### src/rtl/vga_sync_decoder.sv
// ---------------------------------------------------------------------------
// vga_sync_decoder
//
// Receive-side VGA timing recovery. Samples active-low hsync/vsync once per
// pixel clock, rebuilds the horizontal/vertical position, measures line and
// frame periods against the configured mode and declares lock after
// LOCK_FRAMES consecutive clean frames.
//
// Ports:
//   clk              pixel clock
//   reset_n          synchronous active-low reset
//   hsync_in         horizontal sync, active low
//   vsync_in         vertical sync, active low
//   x_pos            visible column while active, else 0
//   y_pos            visible row while active, else 0
//   active           visible pixel and locked
//   line_start       one-cycle pulse per hsync falling edge
//   frame_start      one-cycle pulse per vsync falling edge
//   locked           timing is locked to the configured mode
//   timing_error     one-cycle pulse on a period mismatch or line timeout
//   measured_h_total last measured line period, clocks
//   measured_v_total last measured frame period, lines
// ---------------------------------------------------------------------------
module vga_sync_decoder #(
  parameter int H_VISIBLE_AREA = 640,
  parameter int H_FRONT_PORCH  = 16,
  parameter int H_SYNC_PULSE   = 96,
  parameter int H_BACK_PORCH   = 48,
  parameter int V_VISIBLE_AREA = 480,
  parameter int V_FRONT_PORCH  = 10,
  parameter int V_SYNC_PULSE   = 2,
  parameter int V_BACK_PORCH   = 33,
  parameter int LOCK_FRAMES    = 2
) (
  input  logic        clk,
  input  logic        reset_n,
  input  logic        hsync_in,
  input  logic        vsync_in,
  output logic [10:0] x_pos,
  output logic [10:0] y_pos,
  output logic        active,
  output logic        line_start,
  output logic        frame_start,
  output logic        locked,
  output logic        timing_error,
  output logic [10:0] measured_h_total,
  output logic [10:0] measured_v_total
);

  localparam int H_TOTAL = H_VISIBLE_AREA + H_FRONT_PORCH + H_SYNC_PULSE + H_BACK_PORCH;
  localparam int V_TOTAL = V_VISIBLE_AREA + V_FRONT_PORCH + V_SYNC_PULSE + V_BACK_PORCH;

  localparam logic [11:0] H_TOTAL_12  = 12'(H_TOTAL);
  localparam logic [11:0] V_TOTAL_12  = 12'(V_TOTAL);
  localparam logic [10:0] H_ACT_FIRST = 11'(H_SYNC_PULSE + H_BACK_PORCH);
  localparam logic [10:0] H_ACT_LAST  = 11'(H_SYNC_PULSE + H_BACK_PORCH + H_VISIBLE_AREA - 1);
  localparam logic [10:0] V_ACT_FIRST = 11'(V_SYNC_PULSE + V_BACK_PORCH);
  localparam logic [10:0] V_ACT_LAST  = 11'(V_SYNC_PULSE + V_BACK_PORCH + V_VISIBLE_AREA - 1);
  localparam logic [10:0] CNT_MAX     = 11'h7FF;
  localparam logic [3:0]  LOCK_TARGET = 4'(LOCK_FRAMES);

  localparam logic [1:0] ST_SEARCH = 2'd0;
  localparam logic [1:0] ST_TRACK  = 2'd1;
  localparam logic [1:0] ST_LOCKED = 2'd2;

  logic        hs_d, vs_d;
  logic [10:0] h_cnt, v_cnt;
  logic        h_seen, v_seen, line_bad;
  logic [3:0]  good_cnt, good_nxt;
  logic [1:0]  state, state_nxt;

  logic        h_edge, v_edge;
  logic [11:0] h_period, v_period;
  logic        h_err, v_err, h_timeout, good_frame;
  logic        h_win, v_win, win_active;
  logic        err_pulse, drop_seen;

  assign h_edge = hs_d & ~hsync_in;
  assign v_edge = vs_d & ~vsync_in;

  // Periods are formed one bit wider so a saturated count of 2047 gives 2048
  // and can never alias onto a legal total.
  assign h_period = {1'b0, h_cnt} + 12'd1;
  assign v_period = {1'b0, v_cnt} + 12'd1;

  assign h_err      = h_edge & h_seen & (h_period != H_TOTAL_12);
  assign v_err      = v_edge & v_seen & (v_period != V_TOTAL_12);
  // Fires on the single cycle the counter steps onto 2047, not while parked there.
  assign h_timeout  = ~h_edge & (h_cnt == CNT_MAX - 11'd1);
  assign good_frame = v_edge & v_seen & ~v_err & ~line_bad;

  assign h_win      = (h_cnt >= H_ACT_FIRST) && (h_cnt <= H_ACT_LAST);
  assign v_win      = (v_cnt >= V_ACT_FIRST) && (v_cnt <= V_ACT_LAST);
  assign locked     = (state == ST_LOCKED);
  assign win_active = h_win & v_win & locked;

  // NOTE: every output of a combinational block gets a default first, so no
  // path through the case leaves a value held and no latch is inferred.
  always_comb begin
    state_nxt = state;
    good_nxt  = good_cnt;
    err_pulse = 1'b0;
    drop_seen = 1'b0;
    case (state)
      ST_SEARCH: begin
        if (v_edge) begin
          state_nxt = ST_TRACK;
          good_nxt  = '0;
        end
      end
      ST_TRACK, ST_LOCKED: begin
        if (h_timeout) begin
          err_pulse = 1'b1;
          drop_seen = 1'b1;
          state_nxt = ST_SEARCH;
          good_nxt  = '0;
        end else if (h_err | v_err) begin
          err_pulse = 1'b1;
          good_nxt  = '0;
          state_nxt = ST_TRACK;
        end else if ((state == ST_TRACK) && good_frame) begin
          good_nxt = good_cnt + 4'd1;
          if (good_nxt == LOCK_TARGET) state_nxt = ST_LOCKED;
        end
      end
      default: state_nxt = ST_SEARCH;
    endcase
  end

  // NOTE: clocked state is written with non-blocking assignments so every
  // register sees the pre-edge values of the others, whatever the order here.
  always_ff @(posedge clk) begin
    if (!reset_n) begin
      // The sync delays load the asserted level: a sync held low through
      // reset must be seen high once before its fall counts as an edge.
      hs_d             <= 1'b0;
      vs_d             <= 1'b0;
      h_cnt            <= '0;
      v_cnt            <= '0;
      h_seen           <= 1'b0;
      v_seen           <= 1'b0;
      line_bad         <= 1'b0;
      good_cnt         <= '0;
      state            <= ST_SEARCH;
      x_pos            <= '0;
      y_pos            <= '0;
      active           <= 1'b0;
      line_start       <= 1'b0;
      frame_start      <= 1'b0;
      timing_error     <= 1'b0;
      measured_h_total <= '0;
      measured_v_total <= '0;
    end else begin
      hs_d <= hsync_in;
      vs_d <= vsync_in;

      if (h_edge)                h_cnt <= '0;
      else if (h_cnt != CNT_MAX) h_cnt <= h_cnt + 11'd1;

      // A vsync edge wins over a coincident hsync edge.
      if (v_edge)                          v_cnt <= '0;
      else if (h_edge && v_cnt != CNT_MAX) v_cnt <= v_cnt + 11'd1;

      if (drop_seen)   h_seen <= 1'b0;
      else if (h_edge) h_seen <= 1'b1;
      if (drop_seen)   v_seen <= 1'b0;
      else if (v_edge) v_seen <= 1'b1;

      // Any bad line spoils the frame in progress; each new frame starts clean.
      if (v_edge)     line_bad <= 1'b0;
      else if (h_err) line_bad <= 1'b1;

      if (h_edge && h_seen) measured_h_total <= h_period[10:0];
      if (v_edge && v_seen) measured_v_total <= v_period[10:0];

      state        <= state_nxt;
      good_cnt     <= good_nxt;
      timing_error <= err_pulse;
      line_start   <= h_edge;
      frame_start  <= v_edge;
      active       <= win_active;
      x_pos        <= win_active ? h_cnt - H_ACT_FIRST : 11'd0;
      y_pos        <= win_active ? v_cnt - V_ACT_FIRST : 11'd0;
    end
  end

endmodule
### config.mk
export PLATFORM = asap7
export DESIGN_NAME = vga_sync_decoder
export DESIGN_NICKNAME = d
export VERILOG_FILES = /design/src/rtl/vga_sync_decoder.sv
export SDC_FILE = /design/constraint.sdc
export NUM_CORES = 1
export LEC_CHECK = 0
export BUFFER_PORTS_ARGS = -buffer_cell BUFx2_ASAP7_75t_R
export CORE_UTILIZATION = 45
export CORNER = TC
export DETAILED_ROUTE_END_ITERATION = 6
export GPL_ROUTABILITY_DRIVEN = 0
export PLACE_DENSITY = 0.74
export SYNTH_ARGS = -nofsm -noshare
export SYNTH_HDL_FRONTEND = slang
export SYNTH_SLANG_ARGS = --single-unit
### constraint.sdc
# times in ps, capacitances in fF
create_clock -name clk -period 350 [get_ports clk]
set_input_delay 52.5 -clock clk [delete_from_list [all_inputs] [get_ports clk]]
set_output_delay 52.5 -clock clk [all_outputs]
set_load 5 [all_outputs]
==> results of run 1 <==
[final cells by class]
cell class	instances	share of cell area
clock buffer	12	0.0287
sequential	81	0.384
inverter	66	0.0469
tie	3	0.00213
tap	80	0.0379
timing repair buffer	72	0.0901
multi-input combinational	236	0.405
clock inverter	4	0.00569
[power by group]
part	switching [mW]	total, mW	internal, mW
combinational	0.0155	0.0266	0.0111
clock	0.0999	0.204	0.104
sequential	0.00297	0.279	0.276
total	0.118	0.510	0.391
[worst reg2reg max path, stage by stage (launching register included)]
cell      delay [ps]
DFFHQNx1          56
OR5x1             75
NOR3x2            26
XNOR2x2           45
AO31x2            30
AO221x1           39
AO32x1            34
AO32x1            32
[registers in the layout, summed over array words and instances, names as in the netlist, 2 cells and up]
register          flops
x_pos                11
y_pos                11
measured_v_total     11
good_cnt              4
h_cnt                11
v_cnt                11
state                 2
measured_h_total     11
[logic make-up after synthesis]
family          share of synthesized area
compound gates                      0.177
simple gates                        0.223
xor+xnor                           0.0627
flops                               0.440
buf+inv                            0.0961
other cells                      0.000814
[metal layers]
layer  track usage  up-vias  part of all wire
M1               -     1450                 -
M2           0.149     1849              0.39
M3           0.139      194              0.48
M4          0.0241       41             0.084
M5          0.0276        0             0.036
M6               0        0                 0
M7               0        -                 0
[Yosys cell counts, drive strengths merged]
cell type and count:
AND2 32, AND3 19, AND4 8, AND5 2, AO21 12, AO22 1
AO221 1, AO31 1, AO32 5, AOI21 6, AOI211 1, AOI221 1
BUF 26, DFFHQN 81, INV 66, NAND2 26, NOR2 10, NOR3 2
OA21 23, OA211 23, OA31 1, OAI21 9, OR2 10, OR3 17
OR4 4, OR5 1, TIELO 1, XNOR2 9, XOR2 12
[placed cells by master (no fill, tap or decap), drive strengths merged, types with 2 or more instances in the layout]
cell	Yosys	final
BUF	26	84
DFFHQN	81	81
INV	66	70
AND2	32	32
NAND2	26	26
OA21	23	23
OA211	23	23
AND3	19	19
OR3	17	17
XOR2	12	12
AO21	12	12
NOR2	10	10
OR2	10	10
XNOR2	9	9
OAI21	9	9
AND4	8	8
AOI21	6	6
AO32	5	5
OR4	4	4
TIELO	1	3
AND5	2	2
NOR3	2	2
[per-stage QoR]
step / power (mW) / setup WS, ps / std cells
2_1_floorplan: 0.312 / 8.72 / 412
3_3_place_gp: 0.317 / 21.8 / 538
3_5_place_dp: 0.317 / 17.3 / 538
4_1_cts: 0.512 / 11.4 / 554
5_1_grt: 0.524 / 3.13 / 554
6_report: 0.510 / 8.94 / 554
[final timing paths]
kind	startpoint	endpoint	slack (ps)
worst max-delay path	v_cnt[4]$_SDFFE_PP0P_	good_cnt[2]$_SDFFE_PN0P_	9
worst min-delay path	vsync_in	vs_d$_SDFF_PN0_	9
worst max register to register	v_cnt[4]$_SDFFE_PP0P_	good_cnt[2]$_SDFFE_PN0P_	9
worst min register to register	h_seen$_SDFFE_PP0P_	h_seen$_SDFFE_PP0P_	52
==> flow_summary.yaml, run 1 <==
status:
  status: "finished, final reports clean"
power_and_ir_drop:
  cellLeakagePower_nw: 63.1
  vdd_drop_max_uv: 4700
  powerDensity_mw_per_mm2: 8290
clocking:
  h-tree-depth: 3
  postCtsSetupBuffers: 0
  tritoncts: "done"
  numCtsBuffers: 9
  clockBufferDepth: 2
  cts_root_buffer: "BUFx4"
  cts.sinks: 81
  cts_resized: 0
  clk_pin_slew_ps: 26
  clk_latency_ps: 65
  cts_hold_buf: 0
hold_path:
  hold_depth: 2
  hold_class: "input pin to flip-flop"
global_route:
  grt_pass1_vias: 3301
  grt_pass1_wl_microns: 1500
  track_usage: 0.0694
  grt_overflow: 0
  grt_max_degree: 24
floorplan:
  ios: 53
  die_area_sq_um: 167
  die_w_microns: 12.9
  initial_core_util: 0.458
  std_cell_rows: 40
  core-area_sq_um: 117
  die_y_microns: 12.9
place:
  placed_cell_area_sq_um: 59.4
  dp_hpwl_microns: 691
  place.port_buffers: 52
synthesis:
  ys_ff_latch: 81
  syn_area_per_cell_sq_um: 0.131
  synth-seq-area-share: 0.440
  synth_top_area_frac: 0.440
  ys_top_cells_by_area: "DFFHQNx1 44%, INVx1 5.4%, AND2x2 5.2%, OA211x2 5.0%, OA21x2 4.4%"
  synth_area_sq_um: 53.7
  netlist_instances: 410
  synth.largest_area_cell: "DFFHQNx1"
  post_synth_num_cell_types: 32
  yosysWarnings: 1
final_layout:
  register_area_sq_um: 23.6
  final_area_sq_um: 61.5
  n_fill_cell: 593
  final_util: 0.525
  drive_gt1_frac: 0.422
  multi_input_area_sq_um: 24.9
  antenna_cells: 0
  num-nets-final: 473
  syn_to_final_growth_pct: 14.5
setup_path:
  critical_path.max_stage_delay_ps: 75
  reg2reg_depth: 7
  path_cells: "OR5x1 -> NOR3x2 -> XNOR2x2 -> AO31x2 -> AO221x1 -> AO32x1 -> AO32x1"
  arrival_ps: 402
  critical_path.startpoint_type: "flip-flop"
  cp.required_ps: 410
  cpMostUsedCell: "AO32x1"
  worst-path-stages: 7
  crit_family: "compound AO/OA/AOI/OAI gates"
  crit_fanout: 7
  crit_type: "flip-flop to flip-flop"
  crit_buf_inv: 0
  cp-end-kind: "flip-flop"
  slowest_stage: "OR5x1"
detailed_routing:
  drtPass1Iterations: 4
  m2_length_microns: 362
  wl_m3_microns: 446
  num_vias: 3534
  wl_microns: 921
  drc: 0
  route.m4.wl_microns: 77
  antenna_left: 0
  drtIter0Drc: 69
  post_drt_wl_per_cell_microns: 1.66
  via_per_inst: 6.38
timing:
  finalSetupViolCount: 0
  final-hold-violation-count: 0
  worst_pin_slew_ps: 81.9
  grt_setup_unrepaired: "false"
  period_minus_slack_ps: 341
  slew_violations: 0
  whs_ps: 8.57
  slew_headroom: 0.744
  max_freq_mhz: 2930
  setup_tns_ps: 0
  fin_crit_sh: 0.974
  fin_skew_ps: 4.12
run:
  drv_cap: 0
Power figures use the tool's default switching activity.
==> inputs of run 2 (changes only) <==
--- a/config.mk
+++ b/config.mk
@@ -5,12 +5,14 @@
 export SDC_FILE = /design/constraint.sdc
 export NUM_CORES = 1
 export LEC_CHECK = 0
+export ABC_AREA = 1
 export BUFFER_PORTS_ARGS = -buffer_cell BUFx2_ASAP7_75t_R
+export CORE_MARGIN = 0.5
 export CORE_UTILIZATION = 45
 export CORNER = TC
 export DETAILED_ROUTE_END_ITERATION = 6
 export GPL_ROUTABILITY_DRIVEN = 0
-export PLACE_DENSITY = 0.74
+export PLACE_DENSITY = 0.73
 export SYNTH_ARGS = -nofsm -noshare
 export SYNTH_HDL_FRONTEND = slang
 export SYNTH_SLANG_ARGS = --single-unit
==> flow_summary.yaml, run 2 <==
timing:
  period_minus_slack_ps: 343
  grt_setup_unrepaired: "true"
  fin_crit_sh: 0.980
  whs_ps: 8.15
  fin_skew_ps: 4.13
  finalSetupViolCount: 0
  worst_pin_slew_ps: 75.0
  slew_violations: 0
  slew_headroom: 0.766
  max_freq_mhz: 2920
  final-hold-violation-count: 0
synthesis:
  synth_fa_ha_area_frac: 0
  synthTopCellsByCount: "105 x INVx1, 81 x DFFHQNx1, 54 x OA21x2"
  yosysWarnings: 1
  yosysMostFrequentCell: "INVx1"
  synth-xor-area-share: 0.0469
  ys_ff_latch: 81
  synth_top_area_frac: 0.407
  yosys.area_share.simple: 0.228
  post_synth_num_cell_types: 28
  postSynth.asyncResetShare: 0
  yosys_most_used_dff: "DFFHQNx1"
  synth-seq-area-share: 0.407
  syn_area_per_cell_sq_um: 0.125
  synth_compound_area_frac: 0.213
  ys_top_cells_by_area: "DFFHQNx1 41%, OA21x2 9.5%, INVx1 7.9%, NOR2x1 5.4%, AOI21x1 5.2%"
  synth.largest_area_cell: "DFFHQNx1"
  synth_comb_area_leader: "simple AND/OR/NAND/NOR gates"
  synth_area_sq_um: 58.1
  netlist_instances: 466
setup_path:
  cp-end-kind: "flip-flop"
  crit_buf_inv: 0
  critical_path.startpoint_type: "flip-flop"
  critical_path.max_stage_delay_ps: 67
  crit_family: "simple AND/OR/NAND/NOR gates"
  path_cells: "NOR2x2 -> NAND2x2 -> NOR2x2 -> AND2x2 -> XOR2x2 -> AOI21x1 -> AOI21x1 -> AOI21x1 -> OAI21x1 -> NOR2x1 -> NOR2x1"
  crit_fanout: 5
  slowest_stage: "DFFHQNx1"
  arrival_ps: 394
  crit_type: "flip-flop to flip-flop"
  cpMostUsedCell: "AOI21x1"
  cp.required_ps: 401
global_route:
  grt_overflow: 0
  grt_pass1_wl_microns: 1540
  grt_pass1_vias: 3512
  grt_max_degree: 27
  track_usage: 0.0786
final_layout:
  num-nets-final: 554
  final_util: 0.542
  layout_commonest_cell: "INVx1"
  final_area_sq_um: 67.7
  stdcell_count: 636
  layout_common_cells: "104 x INVx1, 81 x DFFHQNx1, 54 x OA21x2, 54 x BUFx2, 36 x NOR2x1"
  syn_to_final_growth_pct: 16.5
  antenna_cells: 0
  n_fill_cell: 661
  drive_gt1_frac: 0.412
floorplan:
  initial_core_util: 0.465
  core-area_sq_um: 125
  die_y_microns: 12.4
  std_cell_rows: 41
  die_area_sq_um: 153
  die_w_microns: 12.4
  ios: 53
place:
  placed_cell_area_sq_um: 64.7
  dp_hpwl_microns: 727
  place.port_buffers: 52
  placed_cells: 605
clocking:
  h-tree-depth: 3
  clk_latency_ps: 64
  clockBufferDepth: 2
  clk_pin_slew_ps: 24
  numCtsBuffers: 9
  cts.sinks: 81
  tritoncts: "done"
  cts_root_buffer: "BUFx4"
detailed_routing:
  antenna_left: 0
  wl_m3_microns: 438
  wl_microns: 947
  drtPass1Iterations: 3
  route.m4.wl_microns: 85
  post_drt_wl_per_cell_microns: 1.49
  drtIter0Drc: 36
  drc: 0
  m2_length_microns: 385
  num_vias: 3846
  via_per_inst: 6.05
power_and_ir_drop:
  powerDensity_mw_per_mm2: 7810
  cellLeakagePower_nw: 68.2
  power_mw: 0.529
  vdd_drop_max_uv: 3870
status:
  status: "finished, final reports clean"
hold_path:
  hold_class: "input pin to flip-flop"
run:
  drv_cap: 0
run 2: what timing repair did:
item | 4_1_cts | 5_1_grt
setup endpoints to repair | 0 | 4
resized for setup | 0 | 1
hold endpoints to repair | 0 | 0
hold buffers | 0 | 0
setup buffers | 0 | 16
run 2: worst register-to-register path, delay by kind of cell (launching register included):
kind | cells | stage delay [ps]
AOI/OAI and AO/OA | 4 | 98
xor gates and xnor gates | 1 | 39
DFF | 1 | 67
and+or+nand+nor | 6 | 128
run 2: worst paths after layout:
kind	from	endpoint	slack (ps)	cells after the start
hold / removal	hsync_in	hs_d$_SDFF_PN0_	8	2
setup / recovery	h_cnt[1]$_SDFFE_PP0P_	good_cnt[2]$_SDFFE_PN0P_	7	11
setup reg to reg	h_cnt[1]$_SDFFE_PP0P_	good_cnt[2]$_SDFFE_PN0P_	7	11
hold reg to reg	h_seen$_SDFFE_PP0P_	h_seen$_SDFFE_PP0P_	53	1
run 2: report_power, final:
part           internal, mW  switching (mW)
logic                0.0332          0.0441
registers             0.283         0.00728
clock network        0.0712          0.0896
total                 0.388           0.141
run 2: layout make-up:
type | instances | area [sq um] | share of cell area
tie cells | 3 | 0.131 | 0.00194
clock buffers | 13 | 1.39 | 0.0205
inverters | 108 | 4.78 | 0.0707
multi-input cells | 260 | 28.3 | 0.418
repair buffers | 87 | 6.91 | 0.102
well taps | 82 | 2.39 | 0.0353
flip-flops and latches | 81 | 23.6 | 0.349
clock inverters | 2 | 0.146 | 0.00215
run 2: per-layer routing:
layer,vias to the layer above,track usage,share of wire
M7,-,0,0
M6,0,0,0
M5,0,0.0276,0.039
M4,45,0.0265,0.090
M3,212,0.148,0.46
M2,1994,0.186,0.41
M1,1595,-,-
run 2: cells by family (layout without fill, tap and decap cells):
logic type             Yosys count  after routing
other                            1              3
AO/OA/AOI/OAI                  116            116
flip-flops                      81             81
buffers and inverters          124            210
AND/OR/NAND/NOR                127            127
XOR/XNOR                        17             17
run 2: per-stage QoR:
stage               TNS (ps)  worst slack, ps
CTS                        0             3.06
floorplan                  0             10.9
global route           -11.9            -5.54
detailed placement         0            0.797
global placement           0             7.62
finish                     0             7.11
==> inputs of run 3 (changes only) <==
--- a/config.mk
+++ b/config.mk
@@ -6,7 +6,7 @@
 export NUM_CORES = 1
 export LEC_CHECK = 0
 export ABC_AREA = 1
-export BUFFER_PORTS_ARGS = -buffer_cell BUFx2_ASAP7_75t_R
+export BUFFER_PORTS_ARGS = -buffer_cell BUFx4_ASAP7_75t_R
 export CORE_MARGIN = 0.5
 export CORE_UTILIZATION = 45
 export CORNER = TC
==> flow_summary.yaml, run 3 (synthesis results as in run 2) <==
status:
  status: "finished, final reports clean"
final_layout:
  drive_gt1_frac: 0.417
  num-nets-final: 556
  layout_common_cells: "104 x INVx1, 81 x DFFHQNx1, 61 x BUFx4"
  antenna_cells: 0
  layout_commonest_cell: "INVx1"
  final_util: 0.556
  syn_to_final_growth_pct: 19.6
timing:
  finalSetupViolCount: 0
  grt_setup_unrepaired: "true"
  period_minus_slack_ps: 341
  final-hold-violation-count: 0
  slew_headroom: 0.766
  worst_pin_slew_ps: 74.9
  slew_violations: 0
  whs_ps: 14.5
  setup_tns_ps: 0
  fin_crit_sh: 0.975
  max_freq_mhz: 2930
  fin_skew_ps: 4.31
clocking:
  numCtsBuffers: 9
  clk_latency_ps: 64
  cts_root_buffer: "BUFx4"
  cts_hold_buf: 0
  tritoncts: "done"
  cts.sinks: 81
  h-tree-depth: 3
  clk_pin_slew_ps: 25
  clockBufferDepth: 2
detailed_routing:
  via_per_inst: 5.88
  num_vias: 3751
  wl_m3_microns: 440
  top_layer: "M5"
  route.m4.wl_microns: 66
  drtPass1Iterations: 3
  drtIter0Drc: 133
  post_drt_wl_per_cell_microns: 1.49
  m2_length_microns: 401
  wl_microns: 951
  drc: 0
  antenna_left: 0
power_and_ir_drop:
  p_sw_frac: 0.274
  powerDensity_mw_per_mm2: 7450
  power_mw: 0.518
  cellLeakagePower_nw: 73.3
  net-switching-power_mw: 0.142
  vdd_drop_max_uv: 4700
  sequentialPowerShare: 0.561
  power.share.clock: 0.287
  p_int_mw: 0.376
  combinationalPowerShare: 0.152
setup_path:
  cp.required_ps: 402
  reg2reg_depth: 12
  path_cells: "NOR2x2 -> NAND2x2 -> NOR2x2 -> AOI21x1 -> NOR2x2 -> NAND2x2 -> NOR3x1 -> OAI21x1 -> OAI21x1 -> AOI21x1 -> NOR2x1 -> NOR2x2"
  r2r-start: "v_cnt[2]$_SDFFE_PP0P_"
  crit_type: "flip-flop to flip-flop"
  cp-end-kind: "flip-flop"
  r2r_setup_slack_ps: 9
  critical_path.max_stage_delay_ps: 75
  cpMostUsedCell: "NOR2x2"
  arrival_ps: 393
  critical_path.startpoint_type: "flip-flop"
  slowest_stage: "DFFHQNx1"
  crit_fanout: 4
  rr_endpoint: "good_cnt[0]$_SDFFE_PN0P_"
floorplan:
  ios: 53
  die_area_sq_um: 153
  die_w_microns: 12.4
  std_cell_rows: 41
  die_y_microns: 12.4
  initial_core_util: 0.465
  core-area_sq_um: 125
hold_path:
  hold_class: "input pin to flip-flop"
  hold_path_startpoint: "vsync_in"
  holdPathEnd: "vs_d$_SDFF_PN0_"
  hold_depth: 2
global_route:
  track_usage: 0.0787
  grt_overflow: 0
  grt_pass1_wl_microns: 1550
  grt_max_degree: 27
  grt_pass1_vias: 3522
place:
  place.port_buffers: 52
  dp_hpwl_microns: 725
run:
  drv_cap: 0
-- run 3: cell count changes in the layout (fill, tap and decap cells not counted), sizes merged --
| cell | delta |
|---|---|
| BUF | +1 |
| INV | +1 |
-- run 3: through the flow --
stage | setup slack (ps) | area [sq um] | cells
2_1_floorplan | 10.9 | 58.2 | 468
3_3_place_gp | 13.2 | 66.2 | 605
3_5_place_dp | 5.68 | 66.2 | 605
4_1_cts | 6.57 | 67.5 | 620
5_1_grt | -3.49 | 69.4 | 638
6_report | 8.60 | 69.4 | 638
-- run 3: layout make-up --
cell class | instances | area [sq um]
fillers | 644 | 55.5
multi-input cells | 260 | 28.6
flip-flops and latches | 81 | 23.6
repair buffers | 89 | 8.60
inverters | 108 | 4.78
well taps | 82 | 2.39
clock buffers | 12 | 1.14
clock inverters | 3 | 0.219
tie cells | 3 | 0.131
-- run 3: worst max path at each step --
stage | startpoint | endpoint | slack, ps | cells past startpoint
2_1_floorplan | h_cnt[0]$_SDFFE_PP0P_ | good_cnt[0]$_SDFFE_PN0P_ | 11 | 11
3_3_place_gp | v_cnt[3]$_SDFFE_PP0P_ | good_cnt[0]$_SDFFE_PN0P_ | 13 | 12
3_5_place_dp | h_cnt[1]$_SDFFE_PP0P_ | good_cnt[3]$_SDFFE_PN0P_ | 6 | 11
4_1_cts | v_cnt[3]$_SDFFE_PP0P_ | good_cnt[3]$_SDFFE_PN0P_ | 7 | 11
5_1_grt | v_cnt[2]$_SDFFE_PP0P_ | good_cnt[2]$_SDFFE_PN0P_ | -3 | 12
6_report | v_cnt[2]$_SDFFE_PP0P_ | good_cnt[0]$_SDFFE_PN0P_ | 9 | 12
-- run 3: power groups by stage --
stage	clock [mW]	sequential (mW)	combinational, mW
finish	0.148	0.291	0.0786
detailed placement	0	0.302	0.0760
global route	0.160	0.291	0.0823
floorplan	0	0.302	0.0644
global placement	0	0.302	0.0750
CTS	0.151	0.291	0.0762
-- run 3: metal layers --
metal / global-route usage / vias up
M1: - / 1598
M2: 0.186 / 1938
M3: 0.147 / 170
M6: 0 / 0
M4: 0.0249 / 45
M5: 0.0301 / 0
M7: 0 / -
-- run 3: critical path, delay by kind of cell, from the launching register on --
family,cells,cell delay [ps]
compound gates,4,88
simple gates,8,164
flops,1,75
-- run 3: timing repair --
| item | 4_1_cts | 5_1_grt |
|---|---|---|
| gates resized for setup | 0 | 4 |
| endpoints found under the setup margin | 0 | 5 |
| setup buffers | 0 | 18 |
